[src/rtl/vga_timing_gen.sv]
// VGA raster timing generator: scans a frame-shadowed porch geometry, publishes active
// pixel coordinates, and drives colour plus sync to the pins with a matched 3-clock latency.
module vga_timing_gen #(
    parameter int   COUNTER_WIDTH    = 11,
    parameter int   BACKPORCH_WIDTH  = 10,
    parameter int   FRONTPORCH_WIDTH = 11,
    parameter int   DATA_WIDTH       = 12,
    parameter int   H_SYNC           = 96,
    parameter int   V_SYNC           = 2,
    parameter int   H_TAIL           = 16,
    parameter int   V_TAIL           = 10,
    parameter int   H_BP_RST         = 144,
    parameter int   H_ACT_RST        = 640,
    parameter int   V_BP_RST         = 35,
    parameter int   V_ACT_RST        = 480,
    parameter logic SYNC_POL         = 1'b0
) (
    input  logic                        Clk,
    input  logic                        rst_n,
    input  logic [BACKPORCH_WIDTH-1:0]  H_BackPorch,
    input  logic [FRONTPORCH_WIDTH-1:0] H_FrontPorch,
    input  logic [BACKPORCH_WIDTH-1:0]  V_BackPorch,
    input  logic [FRONTPORCH_WIDTH-1:0] V_FrontPorch,
    input  logic [DATA_WIDTH-1:0]       Data_VGA,
    output logic                        Counter_X_Valid,
    output logic [COUNTER_WIDTH-1:0]    Counter_X,
    output logic                        Counter_Y_Valid,
    output logic [COUNTER_WIDTH-1:0]    Counter_Y,
    output logic                        HSync,
    output logic                        VSync,
    output logic [DATA_WIDTH-1:0]       RGB,
    output logic                        Frame_Start
);

    localparam int TW = COUNTER_WIDTH + 1;

    logic [COUNTER_WIDTH-1:0]    h_cnt_r, v_cnt_r;
    logic [BACKPORCH_WIDTH-1:0]  sh_hbp_r, sh_vbp_r;
    logic [FRONTPORCH_WIDTH-1:0] sh_hact_r, sh_vact_r;
    logic [TW-1:0]               h_pos_s, v_pos_s;
    logic [TW-1:0]               h_total_s, v_total_s;
    logic [TW-1:0]               h_end_s, v_end_s;
    logic                        h_last_s, v_last_s;
    logic                        h_act_s, v_act_s;
    logic                        hs_s, vs_s, de_s;
    logic [COUNTER_WIDTH-1:0]    h_nxt_s, v_nxt_s;
    logic [COUNTER_WIDTH-1:0]    x_s, y_s;
    logic                        hs_d1_r, vs_d1_r, de_d1_r;
    logic                        hs_d2_r, vs_d2_r, de_d2_r;

    // Raster decode: totals and active-window bounds are one bit wider so they cannot overflow
    always_comb begin
        h_pos_s   = {1'b0, h_cnt_r};
        v_pos_s   = {1'b0, v_cnt_r};
        h_end_s   = TW'(sh_hbp_r) + TW'(sh_hact_r);
        v_end_s   = TW'(sh_vbp_r) + TW'(sh_vact_r);
        h_total_s = h_end_s + TW'(H_TAIL);
        v_total_s = v_end_s + TW'(V_TAIL);
        h_last_s  = (h_pos_s == (h_total_s - TW'(1)));
        v_last_s  = (v_pos_s == (v_total_s - TW'(1)));
        h_act_s   = (h_pos_s >= TW'(sh_hbp_r)) && (h_pos_s < h_end_s);
        v_act_s   = (v_pos_s >= TW'(sh_vbp_r)) && (v_pos_s < v_end_s);
        hs_s      = (h_pos_s < TW'(H_SYNC));
        vs_s      = (v_pos_s < TW'(V_SYNC));
        de_s      = h_act_s && v_act_s;
    end

    // Next raster position and active coordinates
    always_comb begin
        h_nxt_s = h_cnt_r + COUNTER_WIDTH'(1);
        v_nxt_s = v_cnt_r;
        x_s     = {COUNTER_WIDTH{1'b0}};
        y_s     = {COUNTER_WIDTH{1'b0}};
        if (h_last_s) begin
            h_nxt_s = {COUNTER_WIDTH{1'b0}};
            if (v_last_s) begin
                v_nxt_s = {COUNTER_WIDTH{1'b0}};
            end else begin
                v_nxt_s = v_cnt_r + COUNTER_WIDTH'(1);
            end
        end else begin
            v_nxt_s = v_cnt_r;
        end
        if (h_act_s) begin
            x_s = h_cnt_r - COUNTER_WIDTH'(sh_hbp_r);
        end else begin
            x_s = {COUNTER_WIDTH{1'b0}};
        end
        if (v_act_s) begin
            y_s = v_cnt_r - COUNTER_WIDTH'(sh_vbp_r);
        end else begin
            y_s = {COUNTER_WIDTH{1'b0}};
        end
    end

    // Raster counters
    always_ff @(posedge Clk or negedge rst_n) begin
        if (!rst_n) begin
            h_cnt_r <= {COUNTER_WIDTH{1'b0}};
            v_cnt_r <= {COUNTER_WIDTH{1'b0}};
        end else begin
            h_cnt_r <= h_nxt_s;
            v_cnt_r <= v_nxt_s;
        end
    end

    // Shadow geometry: sampled only on the last clock of a frame so a frame never tears
    always_ff @(posedge Clk or negedge rst_n) begin
        if (!rst_n) begin
            sh_hbp_r  <= BACKPORCH_WIDTH'(H_BP_RST);
            sh_hact_r <= FRONTPORCH_WIDTH'(H_ACT_RST);
            sh_vbp_r  <= BACKPORCH_WIDTH'(V_BP_RST);
            sh_vact_r <= FRONTPORCH_WIDTH'(V_ACT_RST);
        end else if (h_last_s && v_last_s) begin
            sh_hbp_r  <= H_BackPorch;
            sh_hact_r <= H_FrontPorch;
            sh_vbp_r  <= V_BackPorch;
            sh_vact_r <= V_FrontPorch;
        end else begin
            sh_hbp_r  <= sh_hbp_r;
            sh_hact_r <= sh_hact_r;
            sh_vbp_r  <= sh_vbp_r;
            sh_vact_r <= sh_vact_r;
        end
    end

    // Stage 1: coordinates to the colour manager, plus first sync/enable delay
    always_ff @(posedge Clk or negedge rst_n) begin
        if (!rst_n) begin
            Counter_X_Valid <= 1'b0;
            Counter_X       <= {COUNTER_WIDTH{1'b0}};
            Counter_Y_Valid <= 1'b0;
            Counter_Y       <= {COUNTER_WIDTH{1'b0}};
            Frame_Start     <= 1'b0;
            hs_d1_r         <= 1'b0;
            vs_d1_r         <= 1'b0;
            de_d1_r         <= 1'b0;
        end else begin
            Counter_X_Valid <= de_s;
            Counter_X       <= x_s;
            Counter_Y_Valid <= v_act_s;
            Counter_Y       <= y_s;
            Frame_Start     <= (h_cnt_r == {COUNTER_WIDTH{1'b0}}) && (v_cnt_r == {COUNTER_WIDTH{1'b0}});
            hs_d1_r         <= hs_s;
            vs_d1_r         <= vs_s;
            de_d1_r         <= de_s;
        end
    end

    // Stage 2: matches the colour manager's registered Data_VGA response
    always_ff @(posedge Clk or negedge rst_n) begin
        if (!rst_n) begin
            hs_d2_r <= 1'b0;
            vs_d2_r <= 1'b0;
            de_d2_r <= 1'b0;
        end else begin
            hs_d2_r <= hs_d1_r;
            vs_d2_r <= vs_d1_r;
            de_d2_r <= de_d1_r;
        end
    end

    // Stage 3: pin outputs, colour blanked outside the active window
    always_ff @(posedge Clk or negedge rst_n) begin
        if (!rst_n) begin
            RGB   <= {DATA_WIDTH{1'b0}};
            HSync <= ~SYNC_POL;
            VSync <= ~SYNC_POL;
        end else begin
            RGB   <= de_d2_r ? Data_VGA : {DATA_WIDTH{1'b0}};
            HSync <= hs_d2_r ? SYNC_POL : ~SYNC_POL;
            VSync <= vs_d2_r ? SYNC_POL : ~SYNC_POL;
        end
    end

endmodule

[config.mk]
export PLATFORM = ihp-sg13g2
export DESIGN_NAME = vga_timing_gen
export DESIGN_NICKNAME = d
export VERILOG_FILES = /design/src/rtl/vga_timing_gen.sv
export SDC_FILE = /design/constraint.sdc
export NUM_CORES = 1
export LEC_CHECK = 0
export BUFFER_PORTS_ARGS = -buffer_cell sg13g2_buf_2
export CORE_ASPECT_RATIO = 1.1
export CORE_MARGIN = 25
export CORE_UTILIZATION = 50
export CTS_CLUSTER_DIAMETER = 30
export DETAILED_ROUTE_END_ITERATION = 16
export PLACE_DENSITY_LB_ADDON = 0.3
export SYNTH_ARGS = -nofsm -noshare
export SYNTH_HDL_FRONTEND = slang
export SYNTH_SLANG_ARGS = --single-unit
[constraint.sdc]
create_clock -name Clk -period 2.35 [get_ports Clk]
set_clock_uncertainty 0.1 [all_clocks]
set_input_delay 0.235 -clock Clk [delete_from_list [all_inputs] [get_ports Clk]]
set_output_delay 0.235 -clock Clk [all_outputs]
set_load 0.02 [all_outputs]
==> results of run 1 <==
-- where the power goes --
part | internal, mW | switching [mW]
sequential | 2.46 | 0
clock | 1.02 | 0.554
combinational | 0.0488 | 0.0380
total | 3.54 | 0.592
-- per-layer routing --
metal / wire (um) / up-vias / part of all wire [%] / track usage [%]
Metal1: - / 4375 / - / -
Metal2: 16610 / 3711 / 52 / 20.60
Metal3: 14110 / 243 / 44 / 13.29
Metal4: 1314 / 0 / 4.1 / 0.2239
Metal5: 0 / - / 0 / 0
-- area by class of cell --
type                            instances  area, um^2  area share, %
Inverter                               47       261.3          1.383
Multi-Input combinational cell        784        8546          45.22
Clock buffer                           17       749.3          3.965
Sequential cell                       108        5307          28.08
Timing Repair Buffer                  431        4012          21.23
Clock inverter                          4       21.77         0.1152
-- flip-flops by register name, summed over array words and instances, names as in the netlist, 10 cells and up --
register,cells
RGB,12
sh_vbp_r,10
h_cnt_r,11
sh_vact_r,11
v_cnt_r,11
Counter_Y,11
sh_hbp_r,10
sh_hact_r,11
Counter_X,11
-- worst max-delay path by stage --
stage / from / endpoint / slack, ps / cells after the start
floorplan: sh_vact_r[0]$_DFFE_PN0P_ / sh_hbp_r[7]$_DFFE_PN1P_ / -60 / 17
global route: sh_vact_r[1]$_DFFE_PN0P_ / sh_vbp_r[5]$_DFFE_PN1P_ / -360 / 16
CTS: sh_vact_r[1]$_DFFE_PN0P_ / sh_vbp_r[5]$_DFFE_PN1P_ / -200 / 16
detailed placement: sh_vact_r[1]$_DFFE_PN0P_ / sh_vact_r[1]$_DFFE_PN0P_ / -310 / 17
global placement: sh_vbp_r[1]$_DFFE_PN1P_ / sh_vact_r[0]$_DFFE_PN0P_ / -280 / 15
finish: sh_vact_r[1]$_DFFE_PN0P_ / sh_hbp_r[5]$_DFFE_PN0P_ / -210 / 16
-- kinds of logic after synthesis --
kind of cell    synth area share (%)
mux                            6.053
simple gates                   25.00
xor+xnor                       8.119
flops                          35.23
compound gates                 16.60
buf+inv                        9.001
-- layout by cell type, fill, tap and decap left out, types with 31 or more instances in the layout --
cell type and count:
buf_2 131, inv_1 50, nand2b_1 35, xnor2_1 60
mux2_1 48, nand2_1 74, o21ai_1 82, dfrbpq_1 99
nor2_1 77, a21oi_1 68, buf_1 252, nand3_1 31
and2_1 38, a221oi_1 37
-- metrics by stage --
step           setup slack, ps  util (%)  setup TNS, ps
2_1_floorplan           -55.24         -          -2187
3_3_place_gp            -279.1     58.58         -14620
3_5_place_dp            -309.6     58.58         -16650
4_1_cts                 -196.3     63.48          -8655
5_1_grt                 -358.1     64.61         -21830
6_report                -214.1     64.61         -10730
-- repair_timing --
item,CTS,global route
hold endpoints to repair,22,1
resized for setup,39,27
endpoints found under the setup margin,77,87
pin swaps,33,37
hold buffers,22,1
setup buffers,15,16
==> results.toml, run 1 <==
[critical_path]
required_ps = 2440
slowest_stage = "or4_1"
critical_path_class = "flip-flop to flip-flop"
cp_top_family = "simple AND/OR/NAND/NOR gates"
crit_buf_inv = 4
r2r_start = "sh_vact_r[1]$_DFFE_PN0P_"
critical_path.max_fanout = 8
reg2reg_depth = 16
r2r_end = "sh_hbp_r[5]$_DFFE_PN0P_"
max_stage_delay_ps = 240
worstPathArrival_ps = 2650
start_kind = "flip-flop"
regToRegSetupSlack_ps = -210
end_kind = "flip-flop"
crit_chain = "nand2b_1 -> a221oi_1 -> buf_8 -> o21ai_1 -> buf_2 -> nand3_1 -> a221oi_1 -> or4_1 -> or4_1 -> or4_1 -> nor4_2 -> nand2_1 -> nor2_2 -> buf_8 -> buf_8 -> mux2_1"

[clocking]
clockRootBuffer = "buf_8"
path_clk_slew_ps = 30
cts_tree = "built"
numCtsBuffers = 17
clock_path_buffers = 2
clk_latency_ps = 300
htree_levels = 4
cts_sinks = 108

[timing]
fin_crit_ps = 2564
drv_fanout = 1
maxSlewHeadroom_pct = 90.12
setup_slack_ps = -214.1
finalMaxSlewViolations = 0
fin_hold_ws_ps = 24.34
max_freq_ghz = 0.3900
worstMarginPinSlew_ps = 247.7
setup_violations = 75
rsz0062_at_grt = "true"
min_period_over_period_pct = 109.1
hold_viol_final = 0

[place]
dpl.hpwl_um = 24880
io_buffer_count = 94
postPlaceCellArea_mm2 = 0.01713
dp.cells = 1318
place_congestion = 0.5312

[global_route]
grt_max_degree = 17
grt_overflow_total = 0
grt_use_total_pct = 8.358
antenna_found_initial = 0
grt_first_pass_wirelength_um = 50280
grt_pass1_vias = 8050

[synth]
synthCells = 1033
ys.flop_type = "dfrbpq_1"
ys_top_cells_by_count = "dfrbpq_1, nor2_1, o21ai_1"
yosys.cell_count.top_type = "dfrbpq_1"
netlist.area_leader.share_pct = 35.23
synth_nets = 1089
ys_types = 39
syn_area_per_cell_um2 = 14.54
yosys_warnings = 1
synth_top_area_cell = "dfrbpq_1"
ys_seq_area_share_pct = 35.23
syn_area_mm2 = 0.01502
synthTopCellsByArea = "dfrbpq_1, xnor2_1, mux2_1, o21ai_1, nor2_1"
ys_seq_elements = 108

[drt]
firstDrtPassIters = 6
wl_um = 32030
drc = 0
drt_iter0_drc = 425
wl_per_cell_um = 23.03
antenna_left = 0
vias_per_cell = 5.988
num_vias = 8329

[floorplan]
core_mm2 = 0.02925
initial_core_util_pct = 51.34
io-pin-count = 95
dieArea_mm2 = 0.04989
rows = 47
dieHeight_um = 231.8
die_x_um = 215.2
nWellTaps = 0

[hold_path]
min-delay-start = "V_BackPorch[2]"
hold_path_class = "primary input to flip-flop"
hold_depth = 2
hold_end = "sh_vbp_r[2]$_DFFE_PN0P_"

[power_and_ir_drop]
peakVddDrop_mv = 3.591
finalPower_mw = 4.131
pwr_density_cell_mw_per_mm2 = 218.6
p_leak_nw = 776.8

[final_layout]
antenna-diode-count = 0
fillers = 1483
drive_above_1_share_pct = 17.04
final_cells = 1391
nNetsFinal = 1445
final_area_mm2 = 0.01890
areaGrowthSynthToFinish_pct = 25.83

[run_status]
violations = "fanout limit, setup timing"
run_status = "complete, but fails checks"

[flow_run]
cap_violations = 0
Power figures use the tool's default switching activity.
==> run 2: changes to the inputs <==
--- a/config.mk
+++ b/config.mk
@@ -11,6 +11,7 @@
 export CORE_UTILIZATION = 50
 export CTS_CLUSTER_DIAMETER = 30
 export DETAILED_ROUTE_END_ITERATION = 16
+export MAX_ROUTING_LAYER = Metal4
 export PLACE_DENSITY_LB_ADDON = 0.3
 export SYNTH_ARGS = -nofsm -noshare
 export SYNTH_HDL_FRONTEND = slang
==> results.toml, run 2 (same netlist as run 1, synthesis figures left out) <==
[critical_path]
required_ps = 2430
crit_buf_inv = 7
max_stage_delay_ps = 210
worstPathArrival_ps = 2630
start_kind = "flip-flop"
critical_path_class = "flip-flop to flip-flop"
crit_chain = "nor2b_2 -> a221oi_1 -> buf_8 -> o21ai_1 -> buf_2 -> buf_8 -> nand2_2 -> a221oi_1 -> buf_2 -> nand3_1 -> buf_4 -> xnor2_1 -> or4_1 -> nor4_2 -> nand2_1 -> nor2_2 -> buf_8 -> buf_2 -> mux2_1"
slowest_stage = "or4_1"
end_kind = "flip-flop"
critical_path.max_fanout = 8
cp_top_family = "buffers and inverters"

[clocking]
path_clk_slew_ps = 30
clockRootBuffer = "buf_8"
clk_latency_ps = 310
htree_levels = 4
cts_sinks = 108
numCtsBuffers = 17
clock_path_buffers = 2
cts_tree = "built"

[global_route]
grt_use_metal2_pct = 20.73
grt_pass1_vias = 8104
grt_max_degree = 17
antenna_found_initial = 0
grt-busiest-layer = "Metal2"
grt_use_total_pct = 11.54
use_metal3_pct = 13.26
grt_overflow_total = 0
metal4_usage_pct = 0.2239
grt_first_pass_wirelength_um = 50470

[drt]
num_vias = 8339
firstDrtPassIters = 6
antenna_left = 0
drt_iter0_drc = 416
wl_per_cell_um = 22.98
vias_per_cell = 5.995
drc = 0
wl_um = 31960

[place]
place_congestion = 0.6610
io_buffer_count = 94
dpl.hpwl_um = 24880
dp.cells = 1318

[timing]
maxSlewHeadroom_pct = 90.27
max_freq_ghz = 0.3922
hold_viol_final = 0
worstMarginPinSlew_ps = 243.9
drv_fanout = 1
fin_setup_tns_ps = -9846
setup_slack_ps = -199.4
min_period_over_period_pct = 108.5
finalMaxSlewViolations = 0
fin_crit_ps = 2549
setup_violations = 74
rsz0062_at_grt = "true"
fin_hold_ws_ps = 24.58

[final_layout]
areaGrowthSynthToFinish_pct = 25.77
antenna-diode-count = 0
final_cells = 1391
largest_reg_flops = 12
drive_above_1_share_pct = 16.89
nNetsFinal = 1445
regMostFlops = "RGB"
layout_commonest_cell = "buf_1"
layout_common_cells = "buf_1, buf_2, dfrbpq_1, o21ai_1, nor2_1"

[flow_run]
cap_violations = 0

[power_and_ir_drop]
pwr_density_cell_mw_per_mm2 = 218.6
peakVddDrop_mv = 3.595
p_leak_nw = 776.8

[floorplan]
dieHeight_um = 231.8
dieArea_mm2 = 0.04989
io-pin-count = 95
die_x_um = 215.2
nWellTaps = 0
initial_core_util_pct = 51.34
rows = 47
core_mm2 = 0.02925

[run_status]
violations = "fanout limit, setup timing"
run_status = "complete, but fails checks"

[hold_path]
hold_path_class = "primary input to flip-flop"
run 2: changes by cell type in the layout (fill, tap and decap cells not counted):
cell,before,now
buf_4,4,3
buf_2,131,129
a21o_2,1,2
a21o_1,23,22
buf_1,252,255
run 2: final timing paths:
check	slack (ps)	start	cells past startpoint	end
hold reg to reg	80	vs_d2_r$_DFF_PN0_	0	VSync$_DFF_PN1_
hold / removal	20	H_BackPorch[8]	2	sh_hbp_r[8]$_DFFE_PN0P_
setup reg to reg	-200	sh_vact_r[0]$_DFFE_PN0P_	19	sh_hact_r[10]$_DFFE_PN0P_
min in group asynchronous	140	rst_n	1	sh_hact_r[4]$_DFFE_PN0P_
setup / recovery	-200	sh_vact_r[0]$_DFFE_PN0P_	19	sh_hact_r[10]$_DFFE_PN0P_
max in group asynchronous	1460	rst_n	3	sh_vact_r[1]$_DFFE_PN0P_
run 2: metal layers:
metal	wire [um]	part of all wire, %	up-vias
Metal5	0	0	-
Metal4	1409	4.4	0
Metal3	14010	44	253
Metal2	16550	52	3713
Metal1	-	-	4373
run 2: layout make-up:
type | count | area, um^2
repair buffers | 431 | 4001
inverters | 47 | 261.3
clock inverters | 4 | 21.77
flip-flops and latches | 108 | 5307
clock buffers | 17 | 749.3
fillers | 1484 | 10360
multi-input cells | 784 | 8548
run 2: repair_timing:
item,in CTS,in global routing
resized for setup,39,28
pin swaps,33,32
setup buffers,15,15
setup endpoints to repair,77,87
hold endpoints to repair,22,1
cloned,0,0
hold buffers,22,1
run 2: stage by stage:
stage / worst slack, ps / utilization [%] / cell area, um^2 / power [mW]
floorplan: -55.24 / - / 15030 / 2.491
global placement: -279.1 / 58.58 / 17130 / 2.550
detailed placement: -309.6 / 58.58 / 17130 / 2.552
CTS: -196.3 / 63.48 / 18570 / 4.154
global route: -351.2 / 64.57 / 18890 / 4.235
finish: -199.4 / 64.57 / 18890 / 4.129
run 2: power breakdown:
group          internal [mW]  switching (mW)
sequential              2.46               0
combinational         0.0488          0.0379
clock                   1.02           0.552
total                   3.54           0.590
==> run 3: changes to the inputs <==
--- a/config.mk
+++ b/config.mk
@@ -6,9 +6,11 @@
 export NUM_CORES = 1
 export LEC_CHECK = 0
 export BUFFER_PORTS_ARGS = -buffer_cell sg13g2_buf_2
+export CELL_PAD_IN_SITES_DETAIL_PLACEMENT = 1
+export CELL_PAD_IN_SITES_GLOBAL_PLACEMENT = 1
 export CORE_ASPECT_RATIO = 1.1
 export CORE_MARGIN = 25
-export CORE_UTILIZATION = 50
+export CORE_UTILIZATION = 43
 export CTS_CLUSTER_DIAMETER = 30
 export DETAILED_ROUTE_END_ITERATION = 16
 export MAX_ROUTING_LAYER = Metal4
==> results.toml, run 3 (same netlist as run 1, synthesis figures left out) <==
[power_and_ir_drop]
power_switching_mw = 0.6092
swShare_pct = 14.63
finalPower_mw = 4.164
p_seq_share_pct = 59.2
p_leak_nw = 880.2
peakVddDrop_mv = 40.27
combinationalPowerShare_pct = 2.6
clkPwrFrac_pct = 38.2
pwr_density_cell_mw_per_mm2 = 212.5
internal_power_mw = 3.554

[timing]
drv_fanout = 1
maxSlewHeadroom_pct = 89.49
fin_setup_tns_ps = -16880
setup_violations = 86
worstMarginPinSlew_ps = 263.4
fin_crit_ps = 2661
min_period_over_period_pct = 113.3
finalMaxSlewViolations = 0
rsz0062_at_grt = "true"
max_freq_ghz = 0.3757
hold_viol_final = 0
setup_slack_ps = -311.4

[critical_path]
crit_buf_inv = 5
cp.depth = 17
critical_path_class = "flip-flop to flip-flop"
max_stage_delay_ps = 240
critical_path.max_fanout = 8
crit_chain = "a22oi_1 -> and2_1 -> o21ai_1 -> buf_2 -> buf_1 -> a21oi_2 -> nor3_1 -> a221oi_1 -> nor2_2 -> buf_2 -> and3_1 -> nor4_2 -> nand4_1 -> nor2_2 -> buf_8 -> buf_16 -> mux2_1"
worstPathArrival_ps = 2750
cp_top_family = "simple AND/OR/NAND/NOR gates"
slowest_stage = "a221oi_1"
required_ps = 2430
end_kind = "flip-flop"
reg2reg_depth = 17
start_kind = "flip-flop"

[drt]
num_vias = 8602
wl_um = 37780
wl_per_cell_um = 25.98
vias_per_cell = 5.916
firstDrtPassIters = 4
drt_iter0_drc = 569
drc = 0
antenna_left = 0

[clocking]
cts_tree = "built"
clock_path_buffers = 2
htree_levels = 4
clockRootBuffer = "buf_8"
numCtsBuffers = 17
path_clk_slew_ps = 30
clk_latency_ps = 300
cts_sinks = 108

[run_status]
violations = "fanout limit, setup timing"
run_status = "complete, but fails checks"

[floorplan]
rows = 51
nWellTaps = 0
io-pin-count = 95
dieArea_mm2 = 0.05613
initial_core_util_pct = 43.86
core_mm2 = 0.03424
dieHeight_um = 246.0
die_x_um = 228.2

[global_route]
use_metal3_pct = 13.59
grt_use_total_pct = 12.06
grt-busiest-layer = "Metal2"
antenna_found_initial = 0
grt_overflow_total = 0
grt_pass1_vias = 8985
grt_first_pass_wirelength_um = 58570
metal4_usage_pct = 0.06919
grt_use_metal2_pct = 22.14
grt_max_degree = 17

[final_layout]
fillers = 2447
largest_reg_flops = 12
regMostFlops = "RGB"
finalCoreUtilization_pct = 57.22
final_area_mm2 = 0.01959
layout_common_cells = "buf_1, buf_2, dfrbpq_1, nor2_1, o21ai_1"
drive_above_1_share_pct = 16.85
nNetsFinal = 1508
areaGrowthSynthToFinish_pct = 30.45
antenna-diode-count = 0
layout_commonest_cell = "buf_1"

[hold_path]
hold_path_class = "primary input to flip-flop"
hold_depth = 2

[place]
io_buffer_count = 94
place_congestion = 0.6721
postPlaceCellArea_mm2 = 0.01741
pre_cts_ws_ps = -318.1
dpl.hpwl_um = 28440

[flow_run]
cap_violations = 0
[run 3: cell count changes in the layout (fill, tap and decap cells not counted), sizes merged]
cell	change
buf	+47
dlygate4sd3	+16
[run 3: per-stage QoR]
stage                     hold WS (ps)  std cells
final                            29.58       1454
after global routing             1.014       1454
after CTS                       0.2275       1421
after detailed placement         86.33       1344
after global placement           84.04       1344
after floorplan                  83.58       1033
[run 3: power groups by stage]
stage	Combinational, mW	Sequential (mW)	Clock [mW]
2_1_floorplan	0.00186	2.49	0
3_3_place_gp	0.0648	2.49	0
3_5_place_dp	0.0669	2.49	0
4_1_cts	0.0929	2.46	1.62
5_1_grt	0.116	2.46	1.69
6_report	0.107	2.46	1.59
[run 3: worst paths after layout]
check / from / endpoint / slack (ps)
max: sh_hbp_r[2]$_DFFE_PN0P_ / sh_hact_r[1]$_DFFE_PN0P_ / -310
min: H_FrontPorch[10] / sh_hact_r[10]$_DFFE_PN0P_ / 30
max reg2reg: sh_hbp_r[2]$_DFFE_PN0P_ / sh_hact_r[1]$_DFFE_PN0P_ / -310
min reg2reg: vs_d2_r$_DFF_PN0_ / VSync$_DFF_PN1_ / 90
max in group asynchronous: rst_n / sh_vact_r[1]$_DFFE_PN0P_ / 1330
min in group asynchronous: rst_n / h_cnt_r[0]$_DFF_PN0_ / 100
[run 3: layer usage]
layer,routed length [um],up-vias
Metal5,0,-
Metal4,869,0
Metal3,16150,159
Metal2,20750,3952
Metal1,-,4491
[run 3: layout make-up]
class,count,area [um^2],share of cell area (%)
Sequential cell,108,5305,27.08
Timing Repair Buffer,494,4723,24.11
Multi-Input combinational cell,784,8533,43.56
Inverter,47,257.6,1.315
Clock inverter,4,21.77,0.1111
Clock buffer,17,749.3,3.825
[run 3: what timing repair did]
action / in CTS / in global routing
resized for setup: 47 / 32
hold endpoints to repair: 25 / 14
pin swaps: 45 / 38
setup buffers: 31 / 38
hold buffers: 25 / 14
setup endpoints to repair: 87 / 87
